File: config.mk
export PLATFORM = ihp-sg13g2
export DESIGN_NAME = nibble_exec_flat
export DESIGN_NICKNAME = d
export VERILOG_FILES = /design/src/rtl/nibble_exec_if.sv /design/src/rtl/nibble_exec.sv /design/src/flat_wrapper.sv
export SDC_FILE = /design/constraint.sdc
export NUM_CORES = 1
export LEC_CHECK = 0
export BUFFER_PORTS_ARGS = -buffer_cell sg13g2_buf_2
export CAP_MARGIN = 40
export CELL_PAD_IN_SITES_DETAIL_PLACEMENT = 1
export CELL_PAD_IN_SITES_GLOBAL_PLACEMENT = 1
export CORE_UTILIZATION = 40
export CTS_CLUSTER_DIAMETER = 150
export DETAILED_ROUTE_END_ITERATION = 10
export PLACE_DENSITY_LB_ADDON = 0.1
export SLEW_MARGIN = 20
export SYNTH_ARGS = -nofsm -noshare
export SYNTH_HDL_FRONTEND = slang
export SYNTH_SLANG_ARGS = --single-unit
File: constraint.sdc
create_clock -name clk -period 1.7 [get_ports clk]
set_clock_uncertainty 0.1 [all_clocks]
set_input_delay 0.17 -clock clk [delete_from_list [all_inputs] [get_ports clk]]
set_output_delay 0.17 -clock clk [all_outputs]
set_load 0.01 [all_outputs]
File: src/rtl/nibble_exec_if.sv
// Connection bundle between the fetch register / PC / ROM side and the
// nibble_exec execute stage.
interface nibble_exec_if;
  logic [3:0]  instr;
  logic [3:0]  oprnd;
  logic [7:0]  program_byte;
  logic [3:0]  data_in;
  logic        fetch_en;
  logic        pc_inc;
  logic        pc_load;
  logic [11:0] pc_target;
  logic [3:0]  accu;
  logic        c_flag;
  logic        z_flag;
  logic [3:0]  out_port;
  logic        out_we;

  modport master (
    output instr, oprnd, program_byte, data_in,
    input  fetch_en, pc_inc, pc_load, pc_target,
    input  accu, c_flag, z_flag, out_port, out_we
  );

  modport slave (
    input  instr, oprnd, program_byte, data_in,
    output fetch_en, pc_inc, pc_load, pc_target,
    output accu, c_flag, z_flag, out_port, out_we
  );
endinterface

File: src/rtl/nibble_exec.sv
// Two-cycle FETCH/EXEC sequencer and 4-bit ALU with carry/zero flags,
// driving PC increment/load controls and the fetch-register enable.
module nibble_exec (
  input  logic          clk,
  input  logic          reset,
  nibble_exec_if.slave  bus
);

  typedef enum logic [0:0] {
    ST_FETCH = 1'b0,
    ST_EXEC  = 1'b1
  } state_e;

  localparam logic [3:0] OP_LIT  = 4'h1;
  localparam logic [3:0] OP_ADD  = 4'h2;
  localparam logic [3:0] OP_SUB  = 4'h3;
  localparam logic [3:0] OP_AND  = 4'h4;
  localparam logic [3:0] OP_NAND = 4'h5;
  localparam logic [3:0] OP_CMP  = 4'h6;
  localparam logic [3:0] OP_IN   = 4'h7;
  localparam logic [3:0] OP_OUT  = 4'h8;
  localparam logic [3:0] OP_JMP  = 4'h9;
  localparam logic [3:0] OP_JC   = 4'hA;
  localparam logic [3:0] OP_JNC  = 4'hB;
  localparam logic [3:0] OP_JZ   = 4'hC;
  localparam logic [3:0] OP_JNZ  = 4'hD;

  state_e      state_q, state_d;
  logic [3:0]  accu_q, accu_d;
  logic        c_q, c_d;
  logic        z_q, z_d;
  logic [3:0]  out_q, out_d;
  logic        out_we_q, out_we_d;

  logic        fetch_en_s;
  logic        pc_inc_s;
  logic        pc_load_s;
  logic [11:0] pc_target_s;
  logic        is_jump_s;
  logic        taken_s;
  logic [4:0]  sum_s;
  logic [4:0]  diff_s;

  // Bit 4 of the difference is the borrow, so carry after SUB/CMP is its inverse.
  assign sum_s  = {1'b0, accu_q} + {1'b0, bus.oprnd};
  assign diff_s = {1'b0, accu_q} - {1'b0, bus.oprnd};

  // Next-state, datapath update and PC/fetch control decode.
  always_comb begin
    state_d     = state_q;
    accu_d      = accu_q;
    c_d         = c_q;
    z_d         = z_q;
    out_d       = out_q;
    out_we_d    = 1'b0;
    fetch_en_s  = 1'b0;
    pc_inc_s    = 1'b0;
    pc_load_s   = 1'b0;
    pc_target_s = 12'h000;
    is_jump_s   = 1'b0;
    taken_s     = 1'b0;

    case (state_q)
      ST_FETCH: begin
        fetch_en_s = 1'b1;
        pc_inc_s   = 1'b1;
        state_d    = ST_EXEC;
      end
      ST_EXEC: begin
        state_d     = ST_FETCH;
        pc_target_s = {bus.oprnd, bus.program_byte};
        case (bus.instr)
          OP_LIT: begin
            accu_d = bus.oprnd;
            z_d    = (bus.oprnd == 4'h0);
          end
          OP_ADD: begin
            accu_d = sum_s[3:0];
            c_d    = sum_s[4];
            z_d    = (sum_s[3:0] == 4'h0);
          end
          OP_SUB: begin
            accu_d = diff_s[3:0];
            c_d    = ~diff_s[4];
            z_d    = (diff_s[3:0] == 4'h0);
          end
          OP_AND: begin
            accu_d = accu_q & bus.oprnd;
            z_d    = ((accu_q & bus.oprnd) == 4'h0);
          end
          OP_NAND: begin
            accu_d = ~(accu_q & bus.oprnd);
            z_d    = (~(accu_q & bus.oprnd) == 4'h0);
          end
          OP_CMP: begin
            c_d = ~diff_s[4];
            z_d = (diff_s[3:0] == 4'h0);
          end
          OP_IN: begin
            accu_d = bus.data_in;
            z_d    = (bus.data_in == 4'h0);
          end
          OP_OUT: begin
            out_d    = accu_q;
            out_we_d = 1'b1;
          end
          OP_JMP: begin
            is_jump_s = 1'b1;
            taken_s   = 1'b1;
          end
          OP_JC: begin
            is_jump_s = 1'b1;
            taken_s   = c_q;
          end
          OP_JNC: begin
            is_jump_s = 1'b1;
            taken_s   = ~c_q;
          end
          OP_JZ: begin
            is_jump_s = 1'b1;
            taken_s   = z_q;
          end
          OP_JNZ: begin
            is_jump_s = 1'b1;
            taken_s   = ~z_q;
          end
          default: begin
            accu_d = accu_q;
          end
        endcase
        // A reset arriving in EXEC suppresses any PC movement on that edge.
        if (is_jump_s && reset) begin
          pc_load_s = taken_s;
          pc_inc_s  = ~taken_s;
        end else begin
          pc_load_s = 1'b0;
          pc_inc_s  = 1'b0;
        end
      end
      default: begin
        state_d = ST_FETCH;
      end
    endcase
  end

  // State and architectural registers with synchronous active-low reset.
  always_ff @(posedge clk) begin
    if (!reset) begin
      state_q  <= ST_FETCH;
      accu_q   <= 4'h0;
      c_q      <= 1'b0;
      z_q      <= 1'b0;
      out_q    <= 4'h0;
      out_we_q <= 1'b0;
    end else begin
      state_q  <= state_d;
      accu_q   <= accu_d;
      c_q      <= c_d;
      z_q      <= z_d;
      out_q    <= out_d;
      out_we_q <= out_we_d;
    end
  end

  assign bus.fetch_en  = fetch_en_s;
  assign bus.pc_inc    = pc_inc_s;
  assign bus.pc_load   = pc_load_s;
  assign bus.pc_target = pc_target_s;
  assign bus.accu      = accu_q;
  assign bus.c_flag    = c_q;
  assign bus.z_flag    = z_q;
  assign bus.out_port  = out_q;
  assign bus.out_we    = out_we_q;

endmodule

File: src/flat_wrapper.sv
// flat-port wrapper written by rule: the top's interface ports become plain ports
module nibble_exec_flat 
  (clk, reset, bus_instr, bus_oprnd, bus_program_byte, bus_data_in, bus_fetch_en, bus_pc_inc, bus_pc_load, bus_pc_target, bus_accu, bus_c_flag, bus_z_flag, bus_out_port, bus_out_we);
  nibble_exec_if bus_i ();
  input  logic clk;
  input  logic reset;
  input wire logic [$bits(bus_i.instr)-1:0] bus_instr;
  input wire logic [$bits(bus_i.oprnd)-1:0] bus_oprnd;
  input wire logic [$bits(bus_i.program_byte)-1:0] bus_program_byte;
  input wire logic [$bits(bus_i.data_in)-1:0] bus_data_in;
  output wire logic [$bits(bus_i.fetch_en)-1:0] bus_fetch_en;
  output wire logic [$bits(bus_i.pc_inc)-1:0] bus_pc_inc;
  output wire logic [$bits(bus_i.pc_load)-1:0] bus_pc_load;
  output wire logic [$bits(bus_i.pc_target)-1:0] bus_pc_target;
  output wire logic [$bits(bus_i.accu)-1:0] bus_accu;
  output wire logic [$bits(bus_i.c_flag)-1:0] bus_c_flag;
  output wire logic [$bits(bus_i.z_flag)-1:0] bus_z_flag;
  output wire logic [$bits(bus_i.out_port)-1:0] bus_out_port;
  output wire logic [$bits(bus_i.out_we)-1:0] bus_out_we;
  assign bus_i.instr = bus_instr;
  assign bus_i.oprnd = bus_oprnd;
  assign bus_i.program_byte = bus_program_byte;
  assign bus_i.data_in = bus_data_in;
  assign bus_fetch_en = bus_i.fetch_en;
  assign bus_pc_inc = bus_i.pc_inc;
  assign bus_pc_load = bus_i.pc_load;
  assign bus_pc_target = bus_i.pc_target;
  assign bus_accu = bus_i.accu;
  assign bus_c_flag = bus_i.c_flag;
  assign bus_z_flag = bus_i.z_flag;
  assign bus_out_port = bus_i.out_port;
  assign bus_out_we = bus_i.out_we;
  nibble_exec u_core (.clk(clk), .reset(reset), .bus(bus_i));
endmodule
==> impl_metrics.csv, run 1 <==
group,metric,value,unit
floorplan,core,0.005988,mm^2
worst_setup_path,crit_path_max_incr_delay,210,ps
finish,fillers,485,
cts,cts_tree,"built",
timing,worst-slew-pin-transition,214.3,ps
placed_design,dp_slack,281.3,ps
global_route,grt_overflow,0,
yosys,yosysWarnings,1,
finish,multi_input_area,0.001629,mm^2
yosys,synth_ff_type,"dfrbpq_1",
placed_design,io_buffer_count,47,
placed_design,gp_congestion,0.4832,
global_route,antenna_found_initial,0,
yosys,synth.ff_latch_count,12,
floorplan,fp.dieW,114.9,um
worst_setup_path,cp-startpoint,"u_core.bus.accu[1]",
timing,hold_viol,0,
timing,slew_headroom,0.9145,
power,powerDensity,246.9,mW/mm^2
timing,drv_fanout,0,
cts,htree_levels,1,
floorplan,start_util,0.4267,
worst_setup_path,crit_buf_inv,1,
power,leakage,0.1691,uW
worst_setup_path,cp-endpoint,"u_core.bus.accu[2]",
floorplan,num_tap_cells,0,
yosys,synth_cell_type_count,31,
detailed_routing,first_iter_violations,103,
timing,clock.fmax,722.6,MHz
worst_setup_path,path_max_fanout,8,
global_route,grt_pass1_vias,1620,
worst_setup_path,crit_path_end_kind,"register",
finish,ff_latch_area,587.9,um^2
finish,mostFrequentLayoutCells,"buf_2 (50), a21oi_1 (22), nor2_1 (20), buf_1 (18)",
timing,hold-worst-slack,62.58,ps
run,drv.max_cap_violation_count,0,
worst_setup_path,start_kind,"register",
timing,rsz0062_at_grt,"no",
cts,postCtsResizedCells,0,
detailed_routing,dr.pass1.iters,4,
cts,cts.sinks,12,
worst_setup_path,critical_path_depth,7,
worst_hold_path,hp-class,"in2reg",
run_status,status,"finished clean",
finish,post-route-util,0.4988,
detailed_routing,vias,1610,
floorplan,dieArea,0.01321,mm^2
worst_setup_path,path_class,"reg2reg",
finish,layout_commonest_cell,"buf_2",
timing,setup_ws,316.0,ps
worst_setup_path,reg2reg_to,"u_core.bus.accu[2]",
worst_setup_path,ff2ff_path_depth,7,
detailed_routing,viasPerCell,6.030,
cts,cts_made_buffers,3,
finish,drive_gt1_frac,0.2060,
global_route,grt_max_degree,9,
floorplan,die_h,114.9,um
worst_setup_path,cp_top_family,"compound AO/OA/AOI/OAI gates",
power,vdd.ir_drop.worst,2835,uV
finish,final_nets,291,
timing,period_share,0.8141,
yosys,synth_area_per_cell,12.58,um^2
worst_setup_path,r2r-start,"u_core.bus.accu[1]",
yosys,synthCells,203,
detailed_routing,antenna_left,0,
yosys,synth_area,0.002555,mm^2
placed_design,dp.cells,264,
worst_setup_path,r2r_slack,320,ps
worst_setup_path,critical_path_required,1660,ps
detailed_routing,drc_errors,0,
global_route,grt_pass1_wl,10650,um
global_route,grt_use_total,0.07241,
cts,hold_buffers,0,
placed_design,dpl.hpwl,5812,um
cts,cts_buffer_depth,2,
detailed_routing,wl_per_cell,25.85,um
worst_setup_path,slowest_stage,"dfrbpq_1",
floorplan,io-pin-count,48,
floorplan,row_count,20,
worst_setup_path,arrival,1340,ps
finish,insertedDiodeCount,0,
detailed_routing,wl,6901,um
timing,drv_slew,0,
cts,postCtsSetupBuffers,0,
cts,clk_latency,180,ps
timing,setup_viol,0,
finish,fin_cells,267,
yosys,synth-seq-area-share,0.2301,
finish,syn_to_final_growth,16.90,%
timing,fin_crit,1384,ps
worst_setup_path,crit_chain,"buf_1, nor2b_1, a21oi_1, o21ai_1, mux2_1, a221oi_1, nor2_1",
cts,clk_pin_slew,50,ps
cts,cts-root-buf,"buf_4",
timing,tns,0,ps
-- per-layer routing --
metal	routed length, um	global-route usage	part of all wire
Metal2	3547	0.1840	0.51
Metal3	3293	0.1139	0.48
Metal4	60	0	0.0087
Metal5	0	0	0
-- cell usage after synthesis, types with 2 or more instances --
master / number / area (um^2)
or3_1: 2 / 25.40
mux2_1: 4 / 72.58
nand2b_1: 11 / 99.79
a221oi_1: 7 / 101.6
a21oi_1: 22 / 199.6
nor4_1: 3 / 32.66
or4_1: 2 / 29.03
dfrbpq_1: 12 / 587.9
buf_8: 2 / 47.17
a22oi_1: 6 / 65.09
nand3b_1: 5 / 63.50
o21ai_1: 14 / 127.0
a21o_1: 3 / 38.10
inv_1: 10 / 54.43
nor3_1: 8 / 72.58
xnor2_1: 7 / 101.6
and2_1: 14 / 127.0
nor2_1: 20 / 145.2
xor2_1: 5 / 72.58
nand3_1: 6 / 54.43
nor2b_1: 4 / 36.29
nand2_1: 13 / 94.35
buf_4: 9 / 130.6
or2_1: 2 / 18.14
buf_2: 5 / 45.36
nand4_1: 2 / 21.77
-- cell type report --
cell class	count	area share
multi-input cells	162	0.5456
flip-flops and latches	12	0.1968
repair buffers	68	0.1956
tie cells	12	0.02916
inverters	10	0.01823
clock buffers	3	0.01458
-- logic make-up (layout without fill, tap and decap cells) --
group / Yosys count / in the layout / synth area share
AO/OA/AOI/OAI: 53 / 53 / 0.2137
XOR/XNOR: 12 / 12 / 0.06819
buffers and inverters: 28 / 81 / 0.1293
flip-flops: 12 / 12 / 0.2301
multiplexers: 4 / 4 / 0.02841
other: 1 / 12 / 0.002841
AND/OR/NAND/NOR: 93 / 93 / 0.3274
-- how the worst min path moves through the flow --
stage / startpoint / end / slack, ps / cells after the start
global route: reset / u_core.bus.out_we / 70 / 2
CTS: reset / u_core.bus.out_we / 60 / 2
floorplan: reset / u_core.bus.out_we / 160 / 1
global placement: u_core.bus.out_port[1] / u_core.bus.out_port[1] / 190 / 2
finish: reset / u_core.bus.out_we / 60 / 2
detailed placement: u_core.bus.out_port[2] / u_core.bus.out_port[2] / 200 / 2
-- state kept, by name, indices dropped and copies added (netlist names) --
register,cells
u_core.bus.out_port,4
u_core.state_q,1
u_core.bus.z_flag,1
u_core.bus.out_we,1
u_core.bus.accu,4
u_core.bus.c_flag,1
-- power by group --
group,internal (uW),switching [uW],total [uW]
registers,393,10.3,403
clock network,65.1,64.1,129
logic,86.0,119,205
total,544,193,737
-- through the flow --
stage | area, um^2 | total power, uW
floorplan | 2635 | 552.5
global placement | 2943 | 607.9
detailed placement | 2943 | 611.1
CTS | 2987 | 738.8
global route | 2987 | 772.3
finish | 2987 | 737.2
Power figures use the tool's default switching activity.
==> inputs of run 2 (changes only) <==
--- a/config.mk
+++ b/config.mk
@@ -9,7 +9,8 @@
 export CAP_MARGIN = 40
 export CELL_PAD_IN_SITES_DETAIL_PLACEMENT = 1
 export CELL_PAD_IN_SITES_GLOBAL_PLACEMENT = 1
-export CORE_UTILIZATION = 40
+export CORE_ASPECT_RATIO = 1.75
+export CORE_UTILIZATION = 36
 export CTS_CLUSTER_DIAMETER = 150
 export DETAILED_ROUTE_END_ITERATION = 10
 export PLACE_DENSITY_LB_ADDON = 0.1
==> constraint.sdc (replaced) <==
create_clock -name clk -period 1.2 [get_ports clk]
set_clock_uncertainty 0.1 [all_clocks]
set_input_delay 0.12 -clock clk [delete_from_list [all_inputs] [get_ports clk]]
set_output_delay 0.12 -clock clk [all_outputs]
set_load 0.01 [all_outputs]
==> run 2 against run 1 <==
Effect of this change: the run now ends with negative setup slack unresolved; core utilization decreased by 1.0 points; register-to-register slack got worse by 400 ps; combinational power increased by 68%; largest power group unchanged.
==> impl_metrics.csv, run 2 (synthesis results as in run 1) <==
group,metric,value,unit
run_status,status,"finished with violations",
power,vdd.ir_drop.worst,6732,uV
power,p_clk_frac,0.185,
timing,hold_viol,0,
detailed_routing,wl_per_cell,25.17,um
detailed_routing,viasPerCell,5.667,
timing,period_share,1.067,
cts,clk_latency,180,ps
timing,clock.fmax,780.7,MHz
cts,cts.sinks,12,
detailed_routing,dr.pass1.iters,4,
worst_setup_path,reg2reg_to,"u_core.bus.accu[2]",
floorplan,start_util,0.3678,
finish,layout_commonest_cell,"buf_2",
finish,drive_gt1_frac,0.2353,
worst_setup_path,ff2ff_path_depth,7,
detailed_routing,drc_errors,0,
placed_design,gp_congestion,0.4855,
power,powerDensity,330.4,mW/mm^2
floorplan,core,0.006946,mm^2
global_route,grt_max_degree,9,
global_route,grt_pass1_wl,11890,um
power,leakage,0.2048,uW
finish,mostFrequentLayoutCells,"buf_2 (57), buf_1 (44), a21oi_1 (22), nor2_1 (20)",
global_route,grt_overflow,0,
finish,insertedDiodeCount,0,
timing,slew_headroom,0.9107,
floorplan,num_tap_cells,0,
timing,drv_slew,0,
detailed_routing,antenna_left,0,
worst_hold_path,hold_depth,2,
worst_hold_path,hp-class,"in2reg",
detailed_routing,vias,1734,
finish,final_area,0.003393,mm^2
run_status,violations,"negative setup slack",
worst_setup_path,critical_path_required,1170,ps
timing,drv_fanout,0,
cts,cts_tree,"built",
cts,hold_buffers,0,
worst_hold_path,min_to,"u_core.bus.out_we",
cts,htree_levels,1,
placed_design,dpl.hpwl,6374,um
floorplan,fp.dieW,98.68,um
cts,cts_buffer_depth,2,
power,p_sw,302.8,uW
run,drv.max_cap_violation_count,0,
worst_setup_path,r2r-start,"u_core.bus.accu[1]",
finish,syn_to_final_growth,32.81,%
detailed_routing,first_iter_violations,105,
placed_design,io_buffer_count,47,
detailed_routing,drt-metal2-wl,4859,um
floorplan,row_count,29,
worst_setup_path,crit_path_end_kind,"register",
power,p_comb_frac,0.307,
worst_setup_path,arrival,1250,ps
timing,setup_viol,4,
timing,fin_crit,1281,ps
cts,cts-root-buf,"buf_4",
worst_hold_path,hp-start,"reset",
timing,rsz0062_at_grt,"yes",
timing,hold-worst-slack,11.66,ps
global_route,grt_pass1_vias,1731,
worst_setup_path,r2r_slack,-80,ps
floorplan,die_h,146.4,um
floorplan,io-pin-count,48,
power,p_seq_frac,0.507,
timing,worst-slew-pin-transition,223.9,ps
worst_setup_path,path_class,"reg2reg",
worst_setup_path,path_max_fanout,7,
power,p_sw_frac,0.2701,
cts,cts_made_buffers,3,
power,p_int,818.1,uW
timing,setup_ws,-80.84,ps
detailed_routing,wl_metal4,207,um
floorplan,dieArea,0.01445,mm^2
finish,final_nets,329,
global_route,grt_use_total,0.07618,
cts,clk_pin_slew,50,ps
worst_setup_path,start_kind,"register",
detailed_routing,wl_metal3,2636,um
placed_design,place_area,0.003221,mm^2
global_route,antenna_found_initial,0,
detailed_routing,wl,7703,um
placed_design,dp_slack,-66.80,ps
-- run 2: cell count changes in the layout (fill, tap and decap cells not counted) --
cell      previous run  this run
buf_8                0         6
dfrbpq_1            12         9
buf_2               50        57
buf_1               18        44
nor3_1               8         7
dfrbpq_2             0         3
nor3_2               1         2
-- run 2: cell type report --
| class | instances | area [um^2] |
|---|---|---|
| Fill cell | 561 | 3553 |
| Multi-Input combinational cell | 162 | 1637 |
| Clock buffer | 4 | 50.80 |
| Timing Repair Buffer | 106 | 970.7 |
| Inverter | 10 | 54.43 |
| Sequential cell | 12 | 593.3 |
| Tie cell | 12 | 87.09 |
-- run 2: worst max-delay path by stage --
stage                             startpoint                 end  slack, ps  depth (start not counted)
final                     u_core.bus.accu[1]  u_core.bus.accu[2]        -80                          7
after floorplan           u_core.bus.accu[1]   u_core.bus.z_flag         40                          7
after detailed placement  u_core.bus.accu[1]   u_core.bus.z_flag        -70                          7
after CTS                 u_core.bus.accu[1]   u_core.bus.z_flag        -50                          7
after global routing      u_core.bus.accu[1]  u_core.bus.accu[2]       -160                          7
after global placement    u_core.bus.accu[1]   u_core.bus.z_flag        -60                          7
-- run 2: through the flow --
step           cells  utilization  setup TNS (ps)  power (uW)
2_1_floorplan    214            -               0       783.4
3_3_place_gp     290       0.4637          -148.6       899.8
3_5_place_dp     290       0.4637          -172.7       902.4
4_1_cts          297       0.4744          -167.2        1114
5_1_grt          306       0.4885          -612.2        1182
6_report         306       0.4885          -201.9        1121
-- run 2: power by group through the flow --
stage | Clock (uW) | Sequential, uW | Combinational (uW)
3_5_place_dp | 0 | 577 | 325
5_1_grt | 233 | 570 | 380
6_report | 208 | 569 | 344
2_1_floorplan | 0 | 576 | 207
3_3_place_gp | 0 | 577 | 323
4_1_cts | 217 | 567 | 331
-- run 2: layer usage --
metal | GRT usage | vias to the layer above | share of wire
Metal1 | - | 902 | -
Metal5 | 0 | - | 0
Metal2 | 0.2232 | 792 | 0.63
Metal4 | 0.002311 | 0 | 0.027
Metal3 | 0.09327 | 40 | 0.34
-- run 2: critical path: stages, from the launching register on --
cell	delay [ps]
dfrbpq_2	240
buf_2	100
mux2_1	150
a22oi_1	90
o21ai_1	130
mux2_1	170
a221oi_1	150
nor2_1	50
-- run 2: what timing repair did --
action | in CTS | in global routing
gates resized for setup | 0 | 7
setup buffers | 3 | 9
pin swaps | 3 | 9
setup endpoints to repair | 4 | 7
==> inputs of run 3 (changes only) <==
==> constraint.sdc (replaced) <==
create_clock -name clk -period 1.2 [get_ports clk]
set_clock_uncertainty 0.1 [all_clocks]
set_input_delay 0.18 -clock clk [delete_from_list [all_inputs] [get_ports clk]]
set_output_delay 0.18 -clock clk [all_outputs]
set_load 0.01 [all_outputs]
==> run 3 against run 2 <==
Effect of this change: the run still ends with negative setup slack unresolved; sequential power hardly changed; core utilization is 0.10 points higher; register-to-register slack hardly changed.
==> impl_metrics.csv, run 3 (synthesis results as in run 1) <==
group,metric,value,unit
run,drv.max_cap_violation_count,0,
power,p_clk_frac,0.187,
cts,cts_buffer_depth,2,
cts,clk_pin_slew,60,ps
detailed_routing,wl_per_cell,25.45,um
finish,mostFrequentLayoutCells,"buf_2 (56), buf_1 (44), a21oi_1 (22), nor2_1 (20)",
floorplan,row_count,29,
timing,period_share,1.061,
detailed_routing,wl_metal3,2743,um
placed_design,dp.cells,297,
placed_design,dp_slack,-122.8,ps
finish,layout_commonest_cell,"buf_2",
detailed_routing,wl_metal4,447,um
floorplan,dieArea,0.01445,mm^2
cts,clk_latency,180,ps
worst_setup_path,path_max_fanout,8,
worst_setup_path,ff2ff_path_depth,7,
finish,insertedDiodeCount,0,
power,p_comb_frac,0.307,
detailed_routing,wl,7787,um
timing,hold_viol,0,
timing,worst-slew-pin-transition,220.1,ps
floorplan,core,0.006946,mm^2
power,leakage,0.2015,uW
timing,setup_ws,-73.45,ps
worst_hold_path,hp-class,"in2reg",
detailed_routing,drc_errors,0,
detailed_routing,dr.pass1.iters,4,
power,p_sw_frac,0.2720,
cts,cts_tree,"built",
power,p_sw,307.1,uW
global_route,grt_pass1_wl,11970,um
finish,fin_cells,306,
global_route,grt_max_degree,9,
timing,slew_headroom,0.9122,
finish,drive_gt1_frac,0.2418,
cts,htree_levels,1,
power,p_int,821.6,uW
worst_setup_path,crit_path_max_incr_delay,240,ps
run_status,status,"finished with violations",
floorplan,io-pin-count,48,
worst_hold_path,hold_depth,2,
global_route,antenna_found_initial,0,
power,vdd.ir_drop.worst,4548,uV
finish,post-route-util,0.4896,
detailed_routing,antenna_left,0,
cts,cts_made_buffers,3,
worst_setup_path,crit_chain,"buf_1, mux2_1, a22oi_1, o21ai_1, mux2_1, a221oi_1, nor2_1",
timing,rsz0062_at_grt,"yes",
finish,final_nets,329,
finish,syn_to_final_growth,33.10,%
worst_setup_path,slowest_stage,"dfrbpq_2",
detailed_routing,drt-metal2-wl,4595,um
placed_design,io_buffer_count,47,
detailed_routing,vias,1753,
placed_design,gp_congestion,0.4916,
timing,clock.fmax,785.3,MHz
cts,cts.sinks,12,
detailed_routing,first_iter_violations,148,
global_route,grt_overflow,0,
worst_setup_path,critical_path_required,1170,ps
floorplan,die_h,146.4,um
worst_setup_path,arrival,1240,ps
worst_setup_path,critPathMostFrequentCell,"mux2_1",
timing,fin_crit,1273,ps
global_route,grt_use_total,0.07662,
cts,cts-root-buf,"buf_4",
floorplan,num_tap_cells,0,
power,powerDensity,332.0,mW/mm^2
timing,tns,-225.9,ps
global_route,grt_pass1_vias,1780,
detailed_routing,viasPerCell,5.729,
floorplan,start_util,0.3678,
placed_design,dpl.hpwl,6594,um
worst_setup_path,start_kind,"register",
power,p_seq_frac,0.506,
timing,drv_fanout,0,
worst_setup_path,path_class,"reg2reg",
run_status,violations,"negative setup slack",
timing,setup_viol,5,
floorplan,fp.dieW,98.68,um
worst_setup_path,crit_path_end_kind,"register",
timing,drv_slew,0,
-- run 3: final cells by class --
cell class / instances / area, um^2
fillers: 584 / 3545
multi-input cells: 162 / 1637
repair buffers: 106 / 976.1
flip-flops and latches: 12 / 595.1
tie cells: 12 / 87.09
inverters: 10 / 54.43
clock buffers: 4 / 50.80
-- run 3: worst max-delay path: cells and delay by family (launching register included) --
| kind | cells | cell delay [ps] |
|---|---|---|
| multiplexers | 2 | 320 |
| AO/OA/AOI/OAI | 3 | 360 |
| AND/OR/NAND/NOR | 1 | 50 |
| buffers and inverters | 1 | 90 |
| flip-flops | 1 | 240 |
-- run 3: per-stage QoR --
step	hold slack (ps)	instance area [um^2]	power, uW
5_1_grt	68.32	3400	1187
2_1_floorplan	166.5	2636	783.4
3_5_place_dp	205.4	3280	912.8
4_1_cts	67.36	3335	1125
3_3_place_gp	194.4	3280	907.5
6_report	69.75	3400	1129
-- run 3: worst paths after layout --
kind,from,to,slack (ps)
worst max-delay path,u_core.bus.accu[1],u_core.bus.accu[2],-70
worst min-delay path,reset,u_core.bus.out_we,70
worst min register to register,u_core.bus.out_port[0],u_core.bus.out_port[0],210
worst max register to register,u_core.bus.accu[1],u_core.bus.accu[2],-70
-- run 3: layer usage --
metal	track usage	part of all wire
Metal2	0.2242	0.59
Metal5	0	0
Metal3	0.09587	0.35
Metal4	0	0.057
-- run 3: power by group through the flow --
stage               sequential [uW]  clock [uW]  combinational, uW
finish                          571         211                347
global route                    572         231                384
CTS                             570         218                337
detailed placement              578           0                335
global placement                578           0                330
floorplan                       576           0                207
-- run 3: what timing repair did --
action / 4_1_cts / 5_1_grt
hold buffers: 0 / 0
resized for setup: 2 / 7
endpoints found under the setup margin: 7 / 15
setup buffers: 0 / 5
pin swaps: 11 / 5
